==> config.mk <==
export PLATFORM = ihp-sg13g2
export DESIGN_NAME = digit_serial_add_sub_flat
export DESIGN_NICKNAME = d
export VERILOG_FILES = /design/src/rtl/digit_serial_add_sub_if.sv /design/src/rtl/digit_serial_add_sub.sv /design/src/flat_wrapper.sv
export SDC_FILE = /design/constraint.sdc
export NUM_CORES = 1
export LEC_CHECK = 0
export ABC_AREA = 1
export ABC_CLOCK_PERIOD_IN_PS = 800
export BUFFER_PORTS_ARGS = -buffer_cell sg13g2_buf_4
export CORE_MARGIN = 17
export CORE_UTILIZATION = 40
export CTS_CLUSTER_DIAMETER = 60
export DETAILED_ROUTE_END_ITERATION = 8
export SYNTH_ARGS = -nofsm -noshare
export SYNTH_HDL_FRONTEND = slang
export SYNTH_SLANG_ARGS = --single-unit
==> constraint.sdc <==
create_clock -name clk -period 0.8 [get_ports clk]
set_input_delay 0.16 -clock clk [delete_from_list [all_inputs] [get_ports clk]]
set_output_delay 0.16 -clock clk [all_outputs]
set_load 0.02 [all_outputs]
==> src/rtl/digit_serial_add_sub_if.sv <==
// Handshake and operand/result bundle for the digit-serial adder/subtractor.
// The master drives start/operands; the slave returns busy/done/result/flags.
interface digit_serial_add_sub_if #(
   parameter int WIDTH = 8
);
   logic             start;
   logic [WIDTH-1:0] a;
   logic [WIDTH-1:0] b;
   logic             ctrl;
   logic             busy;
   logic             done;
   logic [WIDTH-1:0] s;
   logic             cout;
   logic             ovf;
   logic             zero;

   modport master (
      output start, a, b, ctrl,
      input  busy, done, s, cout, ovf, zero
   );

   modport slave (
      input  start, a, b, ctrl,
      output busy, done, s, cout, ovf, zero
   );
endinterface

==> src/rtl/digit_serial_add_sub.sv <==
// WIDTH-bit add/subtract processed DIGIT bits per clock, LSB first, with a
// registered inter-digit carry, start/busy/done handshake and carry/ovf/zero flags.
//
// state | meaning
// IDLE  | waiting for start; result outputs hold their last value
// RUN   | one digit per clock for NDIG clocks; the last one completes
module digit_serial_add_sub #(
   parameter int WIDTH = 8,
   parameter int DIGIT = 2
) (
   input logic                    clk,
   input logic                    rst_n,
   digit_serial_add_sub_if.slave  bus
);
   localparam int NDIG = WIDTH / DIGIT;
   localparam int CW   = (NDIG > 1) ? $clog2(NDIG) : 1;

   if (WIDTH < 1 || DIGIT < 1 || DIGIT > WIDTH || (WIDTH % DIGIT) != 0) begin : g_param_check
      $fatal(1, "digit_serial_add_sub: illegal WIDTH/DIGIT combination");
   end

   typedef enum logic {
      IDLE = 1'b0,
      RUN  = 1'b1
   } state_t;

   state_t           r_state;
   state_t           w_state_nxt;
   logic             w_load;
   logic             w_step;
   logic             w_last;

   logic [WIDTH-1:0] r_opa;
   logic [WIDTH-1:0] r_opb;
   logic [WIDTH-1:0] r_acc;
   logic [WIDTH-1:0] r_s;
   logic [CW-1:0]    r_cnt;
   logic             r_carry;
   logic             r_cout;
   logic             r_ovf;
   logic             r_zero;
   logic             r_done;

   logic [DIGIT:0]   w_sum;
   logic [WIDTH-1:0] w_acc_nxt;
   logic             w_cin_msb;

   always_ff @(posedge clk or negedge rst_n) begin
      if (!rst_n) r_state <= IDLE;
      else        r_state <= w_state_nxt;
   end

   always_comb begin
      w_state_nxt = r_state;
      w_load      = 1'b0;
      w_step      = 1'b0;
      w_last      = 1'b0;
      case (r_state)
         IDLE: begin
            if (bus.start) begin
               w_load      = 1'b1;
               w_state_nxt = RUN;
            end
         end
         RUN: begin
            w_step = 1'b1;
            if (r_cnt == CW'(NDIG - 1)) begin
               w_last      = 1'b1;
               w_state_nxt = IDLE;
            end
         end
         default: w_state_nxt = IDLE;
      endcase
   end

   // Operands shift right each digit, so the current digit is always the low slice.
   assign w_sum     = {1'b0, r_opa[DIGIT-1:0]} + {1'b0, r_opb[DIGIT-1:0]}
                    + {{DIGIT{1'b0}}, r_carry};
   assign w_acc_nxt = (r_acc >> DIGIT) | (WIDTH'(w_sum[DIGIT-1:0]) << (WIDTH - DIGIT));
   // On the last digit the top slice bits are the operand MSBs: cin = a ^ b ^ sum.
   assign w_cin_msb = r_opa[DIGIT-1] ^ r_opb[DIGIT-1] ^ w_sum[DIGIT-1];

   always_ff @(posedge clk or negedge rst_n) begin
      if (!rst_n) begin
         r_opa   <= '0;
         r_opb   <= '0;
         r_acc   <= '0;
         r_s     <= '0;
         r_cnt   <= '0;
         r_carry <= 1'b0;
         r_cout  <= 1'b0;
         r_ovf   <= 1'b0;
         r_zero  <= 1'b0;
         r_done  <= 1'b0;
      end else begin
         r_done <= 1'b0;
         if (w_load) begin
            r_opa   <= bus.a;
            r_opb   <= bus.ctrl ? ~bus.b : bus.b;
            r_carry <= bus.ctrl;
            r_cnt   <= '0;
            r_acc   <= '0;
         end else if (w_step) begin
            r_opa   <= r_opa >> DIGIT;
            r_opb   <= r_opb >> DIGIT;
            r_carry <= w_sum[DIGIT];
            r_cnt   <= r_cnt + 1'b1;
            r_acc   <= w_acc_nxt;
            if (w_last) begin
               r_s    <= w_acc_nxt;
               r_cout <= w_sum[DIGIT];
               r_ovf  <= w_cin_msb ^ w_sum[DIGIT];
               r_zero <= (w_acc_nxt == '0);
               r_done <= 1'b1;
            end
         end
      end
   end

   assign bus.busy = (r_state == RUN);
   assign bus.done = r_done;
   assign bus.s    = r_s;
   assign bus.cout = r_cout;
   assign bus.ovf  = r_ovf;
   assign bus.zero = r_zero;
endmodule

==> src/flat_wrapper.sv <==
// flat-port wrapper written by rule: the top's interface ports become plain ports
module digit_serial_add_sub_flat 
#(
   parameter int WIDTH = 8,
   parameter int DIGIT = 2
)
  (clk, rst_n, bus_start, bus_a, bus_b, bus_ctrl, bus_busy, bus_done, bus_s, bus_cout, bus_ovf, bus_zero);
  digit_serial_add_sub_if #(.WIDTH(WIDTH)) bus_i ();
  input logic clk;
  input logic rst_n;
  input wire logic [$bits(bus_i.start)-1:0] bus_start;
  input wire logic [$bits(bus_i.a)-1:0] bus_a;
  input wire logic [$bits(bus_i.b)-1:0] bus_b;
  input wire logic [$bits(bus_i.ctrl)-1:0] bus_ctrl;
  output wire logic [$bits(bus_i.busy)-1:0] bus_busy;
  output wire logic [$bits(bus_i.done)-1:0] bus_done;
  output wire logic [$bits(bus_i.s)-1:0] bus_s;
  output wire logic [$bits(bus_i.cout)-1:0] bus_cout;
  output wire logic [$bits(bus_i.ovf)-1:0] bus_ovf;
  output wire logic [$bits(bus_i.zero)-1:0] bus_zero;
  assign bus_i.start = bus_start;
  assign bus_i.a = bus_a;
  assign bus_i.b = bus_b;
  assign bus_i.ctrl = bus_ctrl;
  assign bus_busy = bus_i.busy;
  assign bus_done = bus_i.done;
  assign bus_s = bus_i.s;
  assign bus_cout = bus_i.cout;
  assign bus_ovf = bus_i.ovf;
  assign bus_zero = bus_i.zero;
  digit_serial_add_sub #(.WIDTH(WIDTH), .DIGIT(DIGIT)) u_core (.clk(clk), .rst_n(rst_n), .bus(bus_i));
endmodule
==> ihp-sg13g2_excerpts/config.mk <==
# Excerpt of ihp-sg13g2/config.mk
# The design's config.mk overrides what is set with ?=.
export DONT_USE_CELLS += \
sg13g2_lgcp_1 \
sg13g2_sighold \
sg13g2_slgcp_1 \
sg13g2_dfrbp_2
export IO_PLACER_V ?= Metal2
export IO_PLACER_H ?= Metal3
export MIN_ROUTING_LAYER    ?= Metal2
export MAX_ROUTING_LAYER    ?= Metal5
==> ihp-sg13g2_excerpts/tech.lef <==
# Excerpt of ihp-sg13g2/lef/sg13g2_tech.lef
LAYER Metal1
  TYPE ROUTING ;
  DIRECTION HORIZONTAL ;
  PITCH 0.42 ;
  WIDTH 0.16 ;
END Metal1
LAYER Metal2
  TYPE ROUTING ;
  DIRECTION VERTICAL ;
  PITCH 0.48 ;
  WIDTH 0.20 ;
END Metal2
LAYER Metal3
  TYPE ROUTING ;
  DIRECTION HORIZONTAL ;
  PITCH 0.42 ;
  WIDTH 0.20 ;
END Metal3
LAYER Metal4
  TYPE ROUTING ;
  DIRECTION VERTICAL ;
  PITCH 0.48 ;
  WIDTH 0.20 ;
END Metal4
LAYER Metal5
  TYPE ROUTING ;
  DIRECTION HORIZONTAL ;
  PITCH 0.42 ;
  WIDTH 0.20 ;
END Metal5
# Excerpt of ihp-sg13g2/lef/sg13g2_stdcell.lef
SITE CoreSite
  CLASS CORE ;
  SIZE 0.48 BY 3.78 ;
END CoreSite
==> ihp-sg13g2_excerpts/setRC.tcl <==
# Excerpt of ihp-sg13g2/setRC.tcl
# kohm/um and pF/um, for estimates until the routed wires are extracted.
set_layer_rc -layer Metal2 -resistance 2.53519E-03 -capacitance 1.69121E-04
set_layer_rc -layer Metal3 -resistance 1.54329E-03 -capacitance 1.82832E-04
set_layer_rc -layer Metal4 -resistance 6.31424E-04 -capacitance 1.66454E-04
set_layer_rc -layer Metal5 -resistance 6.84051E-04 -capacitance 8.57431E-05
set_wire_rc -signal -resistance 2.07259E-03 -capacitance 1.73072E-04
set_wire_rc -clock -resistance 2.48603E-03 -capacitance 1.44812E-04
==> ihp-sg13g2_excerpts/cells.lib <==
/* Parts of the Liberty data used for synthesis and timing (excerpt, values as in the source). It
   holds, for a selection of cell families, the type with the most instances after synthesis (run
   1). Some cells of the worst setup path after synthesis (run 1) are included. Delay tables are
   given for some arcs of that path. Further tables are examples, with their first few index points
   only. Everything else is left out. */
/* ihp-sg13g2/lib/sg13g2_stdcell_typ_1p20V_25C.lib */
library (sg13g2_stdcell_typ_1p20V_25C) {
  delay_model : table_lookup;
  capacitive_load_unit (1,pf);
  leakage_power_unit : "1pW";
  time_unit : "1ns";
  voltage_unit : "1V";
  nom_temperature : 25;
  nom_voltage : 1.2;
  operating_conditions (sg13g2_stdcell_typ_1p20V_25C) {
    process : 1;
    temperature : 25;
    voltage : 1.2;
  }
  power_lut_template (POWER_7x7ds1) {
    variable_1 : input_transition_time;
    variable_2 : total_output_net_capacitance;
  }
  lu_table_template (TIMING_DELAY_7x7ds1) {
    variable_1 : input_net_transition;
    variable_2 : total_output_net_capacitance;
  }
  power_lut_template (passive_POWER_7x1ds1) {
    variable_1 : input_transition_time;
  }
  cell (sg13g2_buf_4) {
    area : 14.5152;
    pin (X) {
      direction : "output";
      function : "A";
      timing () {
        related_pin : "A";
        timing_sense : positive_unate;
        timing_type : combinational;
        cell_fall (TIMING_DELAY_7x7ds1) {
          index_1 ("0.0186, 0.0966, 0.174, 0.3294, 0.6408, 1.263, 2.5074");
          index_2 ("0.001, 0.0936, 0.156, 0.2592, 0.432, 0.72, 1.2");
          values ( \
            "0.0624446, 0.126646, 0.162059, 0.219971, 0.3164, 0.47678, 0.744084", \
            "0.0998451, 0.165055, 0.200625, 0.258456, 0.354944, 0.515315, 0.782426", \
            "0.124525, 0.191821, 0.227359, 0.285247, 0.381483, 0.541902, 0.809068", \
            "0.159644, 0.231784, 0.267445, 0.325087, 0.421314, 0.581694, 0.848629", \
            "0.206049, 0.287523, 0.324136, 0.381138, 0.476863, 0.636349, 0.903047", \
            "0.260422, 0.356317, 0.393672, 0.451581, 0.546171, 0.704788, 0.970741", \
            "0.316414, 0.433542, 0.476436, 0.536923, 0.632485, 0.792146, 1.05667" \
          );
        }
      }
    }
    pin (A) {
      direction : "input";
      capacitance : 0.00370215;
      rise_capacitance : 0.0038592;
      fall_capacitance : 0.00354511;
    }
  }
  cell (sg13g2_dfrbpq_1) {
    area : 48.9888;
    cell_leakage_power : 510.516;
    pin (Q) {
      direction : "output";
      function : "IQ";
    }
    pin (CLK) {
      direction : "input";
      capacitance : 0.00276968;
      rise_capacitance : 0.00296935;
      fall_capacitance : 0.00253673;
      internal_power () {
        rise_power (passive_POWER_7x1ds1) {
          index_1 ("0.0186, 0.0966, 0.174");
          values ( \
            "0.0110468, 0.0106605, 0.0106869" \
          );
        }
      }
    }
    pin (D) {
      direction : "input";
      capacitance : 0.00141962;
      rise_capacitance : 0.00140953;
      fall_capacitance : 0.00142972;
    }
    pin (RESET_B) {
      direction : "input";
      capacitance : 0.00508666;
      rise_capacitance : 0.00509659;
      fall_capacitance : 0.00507838;
    }
    ff (IQ,IQN) {
      clear : "RESET_B'";
      clocked_on : "CLK";
      next_state : "D";
    }
  }
  cell (sg13g2_inv_1) {
    area : 5.4432;
    cell_leakage_power : 63.0032;
    pin (Y) {
      direction : "output";
      function : "!(A)";
    }
    pin (A) {
      direction : "input";
      capacitance : 0.00286745;
      rise_capacitance : 0.0029192;
      fall_capacitance : 0.00281571;
    }
  }
  cell (sg13g2_nand2_1) {
    area : 7.2576;
    cell_leakage_power : 81.2456;
    pin (Y) {
      direction : "output";
      function : "!(A*B)";
      internal_power () {
        related_pin : "B";
        rise_power (POWER_7x7ds1) {
          index_1 ("0.0186, 0.0966, 0.174");
          index_2 ("0.001, 0.0234, 0.039");
          values ( \
            "0.00191815, 0.00206323, 0.00203896", \
            "0.00176814, 0.00192937, 0.00193448", \
            "0.00188254, 0.00186873, 0.00190522" \
          );
        }
      }
    }
    pin (A) {
      direction : "input";
      capacitance : 0.00288593;
      rise_capacitance : 0.00292764;
      fall_capacitance : 0.00284422;
    }
    pin (B) {
      direction : "input";
      capacitance : 0.00297812;
      rise_capacitance : 0.00309603;
      fall_capacitance : 0.0028602;
    }
  }
  cell (sg13g2_nand3_1) {
    area : 9.072;
    pin (Y) {
      direction : "output";
      function : "!(A*B*C)";
      timing () {
        related_pin : "B";
        timing_sense : negative_unate;
        timing_type : combinational;
        cell_fall (TIMING_DELAY_7x7ds1) {
          index_1 ("0.0186, 0.0966, 0.174, 0.3294, 0.6408, 1.263, 2.5074");
          index_2 ("0.001, 0.0234, 0.039, 0.0648, 0.108, 0.18, 0.3");
          values ( \
            "0.0533148, 0.188643, 0.281644, 0.435409, 0.692412, 1.12095, 1.83511", \
            "0.0793009, 0.223065, 0.316535, 0.470481, 0.727995, 1.15692, 1.87092", \
            "0.0964369, 0.254611, 0.349713, 0.504202, 0.761771, 1.19054, 1.9057", \
            "0.119542, 0.308527, 0.411013, 0.569884, 0.82877, 1.25777, 1.97299", \
            "0.151558, 0.395689, 0.514605, 0.689952, 0.960926, 1.39386, 2.10871", \
            "0.19783, 0.52577, 0.675432, 0.886294, 1.19177, 1.65365, 2.38264", \
            "0.268195, 0.709684, 0.911292, 1.18024, 1.55747, 2.09096, 2.88425" \
          );
        }
      }
    }
    pin (A) {
      direction : "input";
      capacitance : 0.00287977;
      rise_capacitance : 0.00291574;
      fall_capacitance : 0.0028438;
    }
    pin (B) {
      direction : "input";
      capacitance : 0.00300949;
      rise_capacitance : 0.00311491;
      fall_capacitance : 0.00290407;
    }
    pin (C) {
      direction : "input";
      capacitance : 0.00297917;
      rise_capacitance : 0.00310025;
      fall_capacitance : 0.00285809;
    }
  }
  cell (sg13g2_nor2_2) {
    area : 10.8864;
    pin (Y) {
      direction : "output";
      function : "!(A+B)";
      timing () {
        related_pin : "B";
        timing_sense : negative_unate;
        timing_type : combinational;
        cell_rise (TIMING_DELAY_7x7ds1) {
          index_1 ("0.0186, 0.0966, 0.174, 0.3294, 0.6408, 1.263, 2.5074");
          index_2 ("0.001, 0.0234, 0.039, 0.0648, 0.108, 0.18, 0.3");
          values ( \
            "0.0310609, 0.0993172, 0.144975, 0.219761, 0.344584, 0.552478, 0.899323", \
            "0.0515849, 0.133242, 0.179925, 0.255235, 0.380412, 0.588677, 0.935714", \
            "0.062146, 0.161613, 0.212425, 0.289809, 0.415365, 0.623506, 0.970105", \
            "0.0767924, 0.204997, 0.266687, 0.354271, 0.486423, 0.696637, 1.04305", \
            "0.0960221, 0.26652, 0.346924, 0.456857, 0.612191, 0.839146, 1.19266", \
            "0.121341, 0.34647, 0.454533, 0.599503, 0.797765, 1.07213, 1.46405", \
            "0.153764, 0.45101, 0.594452, 0.790402, 1.05603, 1.41106, 1.90204" \
          );
        }
      }
    }
    pin (A) {
      direction : "input";
      capacitance : 0.00580332;
      rise_capacitance : 0.0057576;
      fall_capacitance : 0.00584904;
    }
    pin (B) {
      direction : "input";
      capacitance : 0.00560432;
      rise_capacitance : 0.00575112;
      fall_capacitance : 0.00545751;
    }
  }
  cell (sg13g2_o21ai_1) {
    area : 9.072;
    cell_leakage_power : 126.64;
    pin (Y) {
      direction : "output";
      function : "!((A1+A2)*B1)";
    }
    pin (A1) {
      direction : "input";
      capacitance : 0.00337155;
      rise_capacitance : 0.00346418;
      fall_capacitance : 0.00327892;
    }
    pin (A2) {
      direction : "input";
      capacitance : 0.0033406;
      rise_capacitance : 0.00352754;
      fall_capacitance : 0.00315366;
    }
    pin (B1) {
      direction : "input";
      capacitance : 0.00320963;
      rise_capacitance : 0.00329962;
      fall_capacitance : 0.00311964;
    }
  }
}
; Yosys cells after proc, flatten, opt, wreduce, memory -nomap -nowiden
; Index checks and enable logic that the tools add are counted.
[word_totals]
reg_bits = 40
input_bits = 20
output_inout_bits = 13
wordCells = 46
[op_classes]
add_sub_neg = 3
eq_ne = 1
muxes = 21
bitwise_logic = 7
n_reduce_logical = 3
[op_table]
columns = cell, n
row1 = 8-bit 2-to-1 mux, 7
row2 = 1-bit 2-to-1 mux, 11
row3 = 8-bit logical NOT, 1
row4 = 8-bit NOT, 1
row5 = 6-bit by 8-bit bitwise OR with 8-bit output, 1
row6 = 2-bit 2-to-1 mux, 2
row7 = 2-bit by 2-bit adder with 3-bit output, 1
row8 = 3-bit by 1-bit adder with 3-bit output, 1
row9 = 3-bit AND reduction, 1
row10 = 1-bit XOR, 3
row11 = 2-bit by 1-bit adder with 2-bit output (second input constant), 1
row12 = 2-bit == test (second input constant), 1
row13 = 1-bit NOT, 2
row14 = 1-bit case mux with 2 select lines, 1
row15 = 2-bit nonzero test, 1

; Longest topological paths before layout
; Gate-level depths: netlist (run 1).
[depth]
depth_word = 6
mapped_depth = 8
mapped_depth_nobuf = 7

; Least setup slack after synthesis (run 1)
; No wires, ideal clock.
[synth_path]
kind = register to register
from = reg u_core.r_state (netlist: u_core.bus.busy)
to = reg u_core.r_zero (netlist: u_core.bus.zero)
setup_time_ns = 0.117
arrival_ns = 0.800
required_time_ns = 0.683
path_slack_ns = -0.117
stages_incl_launch_ff = 9
path_buffers = 2
synth_period_minus_slack_ns = 0.917
path_cell_list = dfrbpq_1 buf_16 nand3_1 buf_4 nor2_2 nand2_1 nor2_1 nand2_1 nand2_1
[synth_via]
elab_chain_len = 3
elab_cells_between_ends = 5
cone_classes = 3 x mux / 1 x bitwise / 1 x reduce/logical
[synth_lines]
columns = item, line
row1 = from (decl), digit_serial_add_sub.sv:27  ; state_t r_state;
row2 = from (signal assigned), digit_serial_add_sub.sv:50  ; else r_state <= w_state_nxt;
row3 = 1-bit 2-to-1 mux, digit_serial_add_sub.sv:58  ; case (r_state)
row4 = 1-bit NOT (no source line), -
row5 = 3-bit AND reduction (no source line) (*), -
row6 = to (signal assigned), digit_serial_add_sub.sv:113  ; r_zero <= (w_acc_nxt == '0);
row7 = to (decl), digit_serial_add_sub.sv:41  ; logic r_zero;
; Mark *: on every way between the ends. The rest lies on a longest branch, timed or not.
; A chain may end at the register's enable or synchronous reset.

; Worst setup path in the final report (run 1)
; Same ends and word-level chain as after synthesis.

; Cells and area after synthesis (run 1), for the excerpt's cell types
[synth_cells_by_type]
columns = cell, n, area_um2
row1 = nand2_1, 60, 435.5
row2 = dfrbpq_1, 38, 1861.6
row3 = o21ai_1, 20, 181.4
row4 = inv_1, 13, 70.8
row5 = nand3_1, 10, 90.7
row6 = nor2_2, 2, 21.8
row7 = buf_4, 1, 14.5
row8 = types not in the excerpt (15), 44, 516.8
row9 = all cells, 188, 3193.1

; Slew, load and delay along the worst setup path after synthesis (run 1)
; No wires, ideal clock.
[synth_launch]
kind = register to register
launch_clock_arrival_ns = 0.0000
[synth_arcs]
columns = cell, arc, edge_in_out, input_slew_ns, load_pF, arc_delay_ns
row1 = dfrbpq_1, CLK->Q, rise->rise, 0.0000, 0.0373, 0.2511
row2 = buf_16, A->X, rise->rise, 0.1589, 0.0529, 0.1239
row3 = nand3_1, B->Y, rise->fall, 0.0334, 0.0036, 0.0738
row4 = buf_4, A->X, fall->fall, 0.0626, 0.0278, 0.1023
row5 = nor2_2, B->Y, fall->rise, 0.0372, 0.0060, 0.0520
row6 = nand2_1, B->Y, rise->fall, 0.0462, 0.0031, 0.0528
row7 = nor2_1, A->Y, fall->rise, 0.0353, 0.0031, 0.0594
row8 = nand2_1, B->Y, rise->fall, 0.0547, 0.0028, 0.0546
row9 = nand2_1, A->Y, fall->rise, 0.0411, 0.0014, 0.0301
[synth_capture]
arrival_ns = 0.8001
required_time_ns = 0.6833
path_slack_ns = -0.1168

==> results of run 1 <==
-- sequential cells by signal, indices dropped and copies added, names as in the netlist --
signal and count:
u_core.bus.zero 1, u_core.r_acc 6, u_core.r_cnt 2, u_core.bus.busy 1, u_core.r_opa 8, u_core.bus.ovf 1, u_core.bus.s 8, u_core.r_opb 8
u_core.bus.done 1, u_core.bus.cout 1, u_core.r_carry 1
-- critical path: cells and delay by family (launching register included) --
family                 cells  cell delay [ns]
buffers and inverters      1             0.11
flip-flops                 1             0.21
AND/OR/NAND/NOR            6             0.35
-- layer usage --
layer	up-vias	track usage (%)	wire [um]
Metal5	-	0	0
Metal4	0	0	89
Metal3	16	8.63	2370
Metal2	580	13.1	2850
Metal1	786	-	-
-- report_power, final --
group	internal (W)	switching [W]
clock network	0.000489	0.000433
registers	0.00360	0.000253
logic	0.00107	0.00104
-- final cells by class --
class,instances,area (um^2),share of cell area [%]
timing repair buffer,69,940,22.3
clock inverter,2,10.9,0.258
clock buffer,14,167,3.96
sequential,38,1870,44.2
inverter,16,107,2.54
multi-input combinational,126,1130,26.7
-- cells by family after synthesis --
| kind of cell | synth area share (%) |
|---|---|
| AO/OA/AOI/OAI | 10.4 |
| multiplexers | 0.568 |
| buffers and inverters | 7.16 |
| XOR/XNOR | 3.64 |
| flip-flops | 58.3 |
| AND/OR/NAND/NOR | 19.9 |
-- cells in the mapped netlist --
cell / n / area [um^2]
inv_2: 2 / 14.5
o21ai_1: 20 / 181
mux2_1: 1 / 18.1
buf_8: 1 / 23.6
nand3_1: 10 / 90.7
a22oi_1: 7 / 75.9
buf_2: 3 / 27.2
inv_8: 1 / 18.1
buf_16: 1 / 45.4
xnor2_1: 8 / 116
a21o_1: 3 / 38.1
a21oi_1: 4 / 36.3
or2_1: 1 / 9.07
nand2_1: 60 / 435
nor2_2: 2 / 21.8
buf_1: 2 / 14.5
dfrbpq_1: 38 / 1860
nand2b_1: 2 / 18.1
nor2_1: 7 / 50.8
nand2_2: 1 / 10.9
buf_4: 1 / 14.5
inv_1: 13 / 70.8
-- stage by stage --
step / utilization, % / worst slack, ns
after detailed placement: 49.6 / -0.0358
after floorplan: - / -0.0460
after global routing: 54.7 / -0.0441
after global placement: 49.6 / -0.00642
after CTS: 52.5 / -0.00221
final: 54.7 / 0.0207
-- worst paths after layout --
| path | start | endpoint | cells past startpoint |
|---|---|---|---|
| hold reg to reg | u_core.bus.s[0]$_DFFE_PN0P_ | u_core.bus.s[0]$_DFFE_PN0P_ | 2 |
| setup / recovery | u_core.bus.busy$_DFF_PN0_ | u_core.bus.zero$_DFFE_PN0P_ | 7 |
| max in group asynchronous | rst_n | u_core.r_acc[3]$_DFFE_PN0P_ | 3 |
| setup reg to reg | u_core.bus.busy$_DFF_PN0_ | u_core.bus.zero$_DFFE_PN0P_ | 7 |
| hold / removal | bus_a[6] | u_core.r_opa[6]$_DFFE_PN0P_ | 3 |
| min in group asynchronous | rst_n | u_core.r_opa[5]$_DFFE_PN0P_ | 1 |
-- timing repair --
action / 4_1_cts / 5_1_grt
setup buffers: 1 / 6
cloned: 0 / 0
endpoints found under the setup margin: 11 / 30
hold buffers: 0 / 0
pin swaps: 1 / 4
resized for setup: 5 / 22
==> impl_metrics.toml, run 1 <==
[status]
status = "complete, no violations"

[worst_setup_path]
slowest_stage = "dfrbpq_2"
criticalPathCategory = "reg2reg"
crit_path_end_kind = "flop"
ff2ff_setup_slack_ns = 0.02
cp.required_ns = 0.91
start_kind = "flop"
worst_path_largest_cell_delay_ns = 0.21
crit_path_max_fanout = 7
timing.critical_path.arrival_ns = 0.89
path_cells = "nand3_1 -> buf_4 -> nor2_2 -> nand2_2 -> nor2_2 -> nand2_1 -> nand2_1"

[synthesis]
netlist-cell-type-count = 22
synthesis.nets = 208
synthesis.instances = 188
synth-seq-cells = 38
ys_warn_count = 1
avgSynthCellArea_um2 = 17.0
synth.cell_area_um2 = 3190
synth.yosys.seq_area_share_pct = 58.3

[flow_run]
drv_cap = 0

[sta]
finalMaxSlewViolations = 0
setup-violations-final = 0
final_min_period_over_clock_period_pct = 97.4
timing.fmax_mhz = 1280
worst_slew_pin_slew_ns = 0.180
timing.hold.ws_ns = 0.103
rsz0062_at_grt = "yes"
timing.max_slew.rel_slack_pct = 92.8
layout_min_cycle_time_ns = 0.779
fanout_violations = 0
finalClockSkew_ns = 0.00545
finalSetupTns_ns = 0
endpoints_failing_hold = 0

[detailed_routing]
drt_wl_total_mm = 5.31
drt_first_pass_iters = 4
drc = 0
routedWlPerCell_um = 20.0
drt_first_iter_violations = 78
num_vias = 1382
ant_nets = 0
viasPerCell = 5.22

[floorplan]
chipHeight_um = 123
fp.dieW_um = 123
design.portCount = 33
placement_rows = 23
floorplan.core_area_um2 = 7720
initial_core_util_pct = 41.4
floorplan.die_area_um2 = 15200
tapCellCount = 0

[finish]
final_nets = 280
filler_cell_count = 438
layout_common_cells = "nand2_1, buf_4, dfrbpq_1"
n_antenna_cell = 0
layout.cells.non_filler = 265
final_design_area_no_fill_um2 = 4220
final_layout_size_suffix_gt1_share_pct = 29.1
area_growth_pct = 32.2
most_frequent_standard_cell_in_the_layout_excluding_fill_and_tap_cells = "nand2_1"

[pwr]
p_leak_nw = 248
worst_ir_drop_vdd_mv = 10.1
power_per_cell_area_nw_per_um2 = 1630
fin_total_pwr_w = 0.00689

[cts]
clkSinkCount = 38
tritoncts_clock_tree = "built"
clock-root-buffer = "buf_4"
source_to_sink_clock_delay_at_the_later_pin_of_the_worst_skew_pair_ns = 0.23
cts_buffer_depth = 2
clkTransAtPathRegs_ns = 0.04
cts_made_buffers = 9
cts.htree.levels = 3

[global_route]
grt_first_pass_wirelength_mm = 8.88
grt_usage_pct = 5.28
global_route.overflow_total = 0
vias_in_the_first_global_route = 1451
maximum_number_of_pins_on_one_net_before_global_route_repair = 9
antenna_found_initial = 0

[placed_design]
port_buffers = 32
dpl.cell_count = 242
placer_congestion = 0.477
dp_hpwl_mm = 4.04
dpl_cell_area_um2 = 3830

[hold_path]
hold_path_class = "in2reg"
Note: power is estimated with default switching activity, not from simulation.
==> run 2: changes to the inputs <==
--- a/config.mk
+++ b/config.mk
@@ -12,6 +12,7 @@
 export CORE_UTILIZATION = 40
 export CTS_CLUSTER_DIAMETER = 60
 export DETAILED_ROUTE_END_ITERATION = 8
+export RECOVER_POWER = 25
 export SYNTH_ARGS = -nofsm -noshare
 export SYNTH_HDL_FRONTEND = slang
 export SYNTH_SLANG_ARGS = --single-unit
==> run 2 against run 1 <==
Combinational power about the same. Count of clock-buffer cells in the layout unchanged. Sequential power barely moved. Critical endpoint unchanged. Die area unchanged. Total power is 0.19% lower. Register-to-register slack about the same. Cell count is the same. Flip-flop and latch count unchanged. Non-clock buffer count unchanged. Via count increased by 0.14%.
==> impl_metrics.toml, run 2 (synthesized netlist as in run 1, its figures left out) <==
[status]
status = "complete, no violations"

[global_route]
grt_usage_pct = 5.28
global_route.overflow_total = 0
maximum_number_of_pins_on_one_net_before_global_route_repair = 9
vias_in_the_first_global_route = 1451
antenna_found_initial = 0
grt_first_pass_wirelength_mm = 8.88

[sta]
rsz0062_at_grt = "yes"
final_min_period_over_clock_period_pct = 97.4
timing.fmax_mhz = 1280
endpoints_failing_hold = 0
worst_slew_pin_slew_ns = 0.220
finalSetupTns_ns = 0
finalClockSkew_ns = 0.00545
finalMaxSlewViolations = 0
fanout_violations = 0
layout_min_cycle_time_ns = 0.779
timing.hold.ws_ns = 0.102
fin_ws_ns = 0.0207
timing.max_slew.rel_slack_pct = 91.2
setup-violations-final = 0

[pwr]
power_per_cell_area_nw_per_um2 = 1650
clockPowerShare_pct = 13.4
p_leak_nw = 249
switching_share_pct = 25.1
seq_power_share_pct = 56.0
switching_pwr_w = 0.00173
worst_ir_drop_vdd_mv = 10.1
power_frac_comb_pct = 30.6
internal_power_w = 0.00515

[finish]
layout_common_cells = "nand2_1, buf_4, dfrbpq_1"
final_design_area_no_fill_um2 = 4170
n_antenna_cell = 0
area_growth_pct = 30.7
final_layout_size_suffix_gt1_share_pct = 27.5
most_frequent_standard_cell_in_the_layout_excluding_fill_and_tap_cells = "nand2_1"
final_nets = 280

[placed_design]
dp_hpwl_mm = 4.04
port_buffers = 32
placer_congestion = 0.477
detailedPlace.worstSlack_ns = -0.0358
dpl_cell_area_um2 = 3830

[detailed_routing]
num_vias = 1384
ant_nets = 0
drc = 0
viasPerCell = 5.22
drt_wl_total_mm = 5.30
routedWlPerCell_um = 20.0
drt_first_pass_iters = 4
drt_first_iter_violations = 79

[floorplan]
initial_core_util_pct = 41.4
tapCellCount = 0
floorplan.core_area_um2 = 7720
fp.dieW_um = 123
design.portCount = 33
floorplan.die_area_um2 = 15200
chipHeight_um = 123
placement_rows = 23

[worst_setup_path]
crit_path_end_kind = "flop"
start_kind = "flop"
criticalPathCategory = "reg2reg"
crit-reg2reg-launch = "u_core.bus.busy$_DFF_PN0_"
timing.critical_path.arrival_ns = 0.89
cp.required_ns = 0.91
critPathLaunch = "u_core.bus.busy$_DFF_PN0_"
crit_path_max_fanout = 7

[cts]
clock-root-buffer = "buf_4"
tritoncts_clock_tree = "built"
source_to_sink_clock_delay_at_the_later_pin_of_the_worst_skew_pair_ns = 0.23
cts_buffer_depth = 2
clkSinkCount = 38
clkTransAtPathRegs_ns = 0.04
cts.htree.levels = 3
cts_made_buffers = 9

[flow_run]
drv_cap = 0

[hold_path]
worst_hold_startpoint = "bus_a[7]"
hold_path_class = "in2reg"
## run 2: cell type report
class / instances / area, um^2
Timing Repair Buffer: 69 / 893
Sequential cell: 38 / 1870
Inverter: 16 / 107
Fill cell: 442 / 3550
Clock inverter: 2 / 10.9
Multi-Input combinational cell: 126 / 1130
Clock buffer: 14 / 167
## run 2: power groups by stage
stage               sequential (W)  combinational (W)  clock, W
global route               0.00392            0.00234   0.00104
CTS                        0.00386            0.00194  0.000951
detailed placement         0.00388            0.00186         0
floorplan                  0.00397            0.00103         0
global placement           0.00386            0.00183         0
finish                     0.00385            0.00211  0.000923
## run 2: per-layer routing
layer   vias up  track usage [%]  routed length, um
Metal3       16             8.63               2380
Metal2      583             13.1               2830
Metal1      785                -                  -
Metal4        0                0                 89
Metal5        -                0                  0
## run 2: critical path, cell delays in order (launching register included)
cell and delay, ns:
dfrbpq_2 0.21, nand3_1 0.08, buf_4 0.11, nor2_2 0.07
nand2_2 0.06, nor2_2 0.05, nand2_1 0.06, nand2_1 0.03
## run 2: final timing paths
| check | slack [ns] | cells after the start | to |
|---|---|---|---|
| worst max register to register | 0.02 | 7 | u_core.bus.zero$_DFFE_PN0P_ |
| worst max-delay path | 0.02 | 7 | u_core.bus.zero$_DFFE_PN0P_ |
| min in group asynchronous | 0.16 | 1 | u_core.r_opa[5]$_DFFE_PN0P_ |
| max in group asynchronous | 0.12 | 3 | u_core.r_opb[6]$_DFFE_PN0P_ |
| worst min-delay path | 0.10 | 3 | u_core.r_opa[7]$_DFFE_PN0P_ |
| worst min register to register | 0.29 | 2 | u_core.bus.s[0]$_DFFE_PN0P_ |
## run 2: per-stage QoR
step	instances	power, W	utilization [%]
2_1_floorplan	188	0.00501	-
3_3_place_gp	242	0.00569	49.6
3_5_place_dp	242	0.00574	49.6
4_1_cts	259	0.00675	52.5
5_1_grt	265	0.00730	54.1
6_report	265	0.00688	54.1
## run 2: timing repair
| action | 4_1_cts | 5_1_grt |
|---|---|---|
| endpoints found under the setup margin | 11 | 30 |
| hold buffers | 0 | 0 |
| pin swaps | 1 | 4 |
| gates resized for setup | 5 | 22 |
| setup buffers | 1 | 6 |
==> run 3: changes to the inputs <==
--- a/config.mk
+++ b/config.mk
@@ -13,6 +13,7 @@
 export CTS_CLUSTER_DIAMETER = 60
 export DETAILED_ROUTE_END_ITERATION = 8
 export RECOVER_POWER = 25
+export SETUP_SLACK_MARGIN = 0.1
 export SYNTH_ARGS = -nofsm -noshare
 export SYNTH_HDL_FRONTEND = slang
 export SYNTH_SLANG_ARGS = --single-unit
==> run 3 against run 2 <==
Routed wire length grew 5.6%. Fmax fell by 1.2%. Non-clock buffer count grew 9. Global-route usage up 0.15 points. Clock skew increased by 0.0015 ns. First-iteration DRC count down 11%. Critical path type unchanged. Largest power group unchanged.
==> impl_metrics.toml, run 3 (synthesized netlist as in run 1, its figures left out) <==
[status]
status = "complete, no violations"

[sta]
timing.max_slew.rel_slack_pct = 91.2
rsz0062_at_grt = "yes"
finalSetupTns_ns = 0
timing.hold.ws_ns = 0.105
endpoints_failing_hold = 0
fin_ws_ns = 0.0112
finalClockSkew_ns = 0.00693
setup-violations-final = 0
finalMaxSlewViolations = 0
worst_slew_pin_slew_ns = 0.222
final_min_period_over_clock_period_pct = 98.6
layout_min_cycle_time_ns = 0.789
fanout_violations = 0
timing.fmax_mhz = 1270

[finish]
final_nets = 289
area_growth_pct = 40.5
n_antenna_cell = 0
final_layout_size_suffix_gt1_share_pct = 42.0
most_frequent_standard_cell_in_the_layout_excluding_fill_and_tap_cells = "buf_1"
layout_common_cells = "buf_1, buf_4, nand2_1"
filler_cell_count = 413
final_design_area_no_fill_um2 = 4490

[cts]
cts_made_buffers = 9
tritoncts_clock_tree = "built"
cts.hold.buffers_added = 0
cts.htree.levels = 3
clkSinkCount = 38
clock-root-buffer = "buf_4"
clkTransAtPathRegs_ns = 0.04
source_to_sink_clock_delay_at_the_later_pin_of_the_worst_skew_pair_ns = 0.23
cts_buffer_depth = 2

[worst_setup_path]
crit-reg2reg-launch = "u_core.r_cnt[0]$_DFFE_PN0P_"
regToRegEndpoint = "u_core.bus.s[2]$_DFFE_PN0P_"
ff2ff_setup_slack_ns = 0.01
start_kind = "flop"
cell_count_of_the_worst_reg_to_reg_path = 4
cp.required_ns = 0.90
timing.critical_path.arrival_ns = 0.88
crit_path_end_kind = "flop"
worst_setup_path_endpoint = "u_core.bus.s[2]$_DFFE_PN0P_"
crit_path_max_fanout = 5
critPathLaunch = "u_core.r_cnt[0]$_DFFE_PN0P_"
criticalPathCategory = "reg2reg"

[floorplan]
chipHeight_um = 123
initial_core_util_pct = 41.4
fp.dieW_um = 123
floorplan.core_area_um2 = 7720
floorplan.die_area_um2 = 15200
tapCellCount = 0
placement_rows = 23
design.portCount = 33

[detailed_routing]
drt_first_pass_iters = 4
viasPerCell = 5.16
drt_first_iter_violations = 70
ant_nets = 0
drc = 0
num_vias = 1414
routedWlPerCell_um = 20.4
drt_wl_total_mm = 5.60

[global_route]
global_route.overflow_total = 0
grt_usage_pct = 5.44
antenna_found_initial = 0
vias_in_the_first_global_route = 1512
maximum_number_of_pins_on_one_net_before_global_route_repair = 9
grt_first_pass_wirelength_mm = 9.10

[hold_path]
hold_path_class = "in2reg"

[pwr]
fin_total_pwr_w = 0.00745
worst_ir_drop_vdd_mv = 17.4
p_leak_nw = 239
power_per_cell_area_nw_per_um2 = 1660

[placed_design]
placer_congestion = 0.490
dpl_cell_area_um2 = 3850
dp_hpwl_mm = 4.08
port_buffers = 32
detailedPlace.worstSlack_ns = -0.00788

[flow_run]
drv_cap = 0
-- run 3: how the worst min path moves through the flow --
stage	startpoint	to	slack, ns	depth (start not counted)
after detailed placement	u_core.bus.s[4]$_DFFE_PN0P_	u_core.bus.s[4]$_DFFE_PN0P_	0.28	2
after CTS	bus_a[1]	u_core.r_opa[1]$_DFFE_PN0P_	0.1	3
after global routing	bus_a[1]	u_core.r_opa[1]$_DFFE_PN0P_	0.08	3
after floorplan	rst_n	u_core.bus.cout$_DFFE_PN0P_	0.26	0
final	bus_a[5]	u_core.r_opa[5]$_DFFE_PN0P_	0.11	3
after global placement	u_core.r_opa[7]$_DFFE_PN0P_	u_core.r_opa[7]$_DFFE_PN0P_	0.28	2
-- run 3: layer usage --
metal   GRT usage (%)  wire (um)  up-vias
Metal1              -          -      805
Metal4              0         33        2
Metal2           13.8       3060      592
Metal5              0          7        -
Metal3           8.63       2490       15
-- run 3: metrics by stage --
step | instances | utilization (%)
floorplan | 188 | -
global placement | 243 | 49.9
detailed placement | 243 | 49.9
CTS | 268 | 54.9
global route | 274 | 58.1
finish | 274 | 58.1
-- run 3: what timing repair did --
action,CTS,global route
pin swaps,11,4
resized for setup,32,42
setup buffers,9,6
endpoints found under the setup margin,43,51
-- run 3: where the power goes --
group,switching [W],internal (W)
logic,0.00116,0.00139
registers,0.000311,0.00365
clock network,0.000454,0.000490
total,0.00192,0.00553
-- run 3: critical path, stage by stage, from the launching register on --
cell	delay, ns
dfrbpq_1	0.20
nand3_1	0.13
buf_4	0.14
buf_8	0.09
o21ai_1	0.09
-- run 3: final cells by class --
cell class | instances | area [um^2] | share of cell area [%]
Inverter | 16 | 127 | 2.83
Sequential cell | 38 | 1890 | 42.2
Clock buffer | 14 | 167 | 3.72
Timing Repair Buffer | 78 | 1070 | 23.8
Multi-Input combinational cell | 126 | 1220 | 27.2
Clock inverter | 2 | 10.9 | 0.243
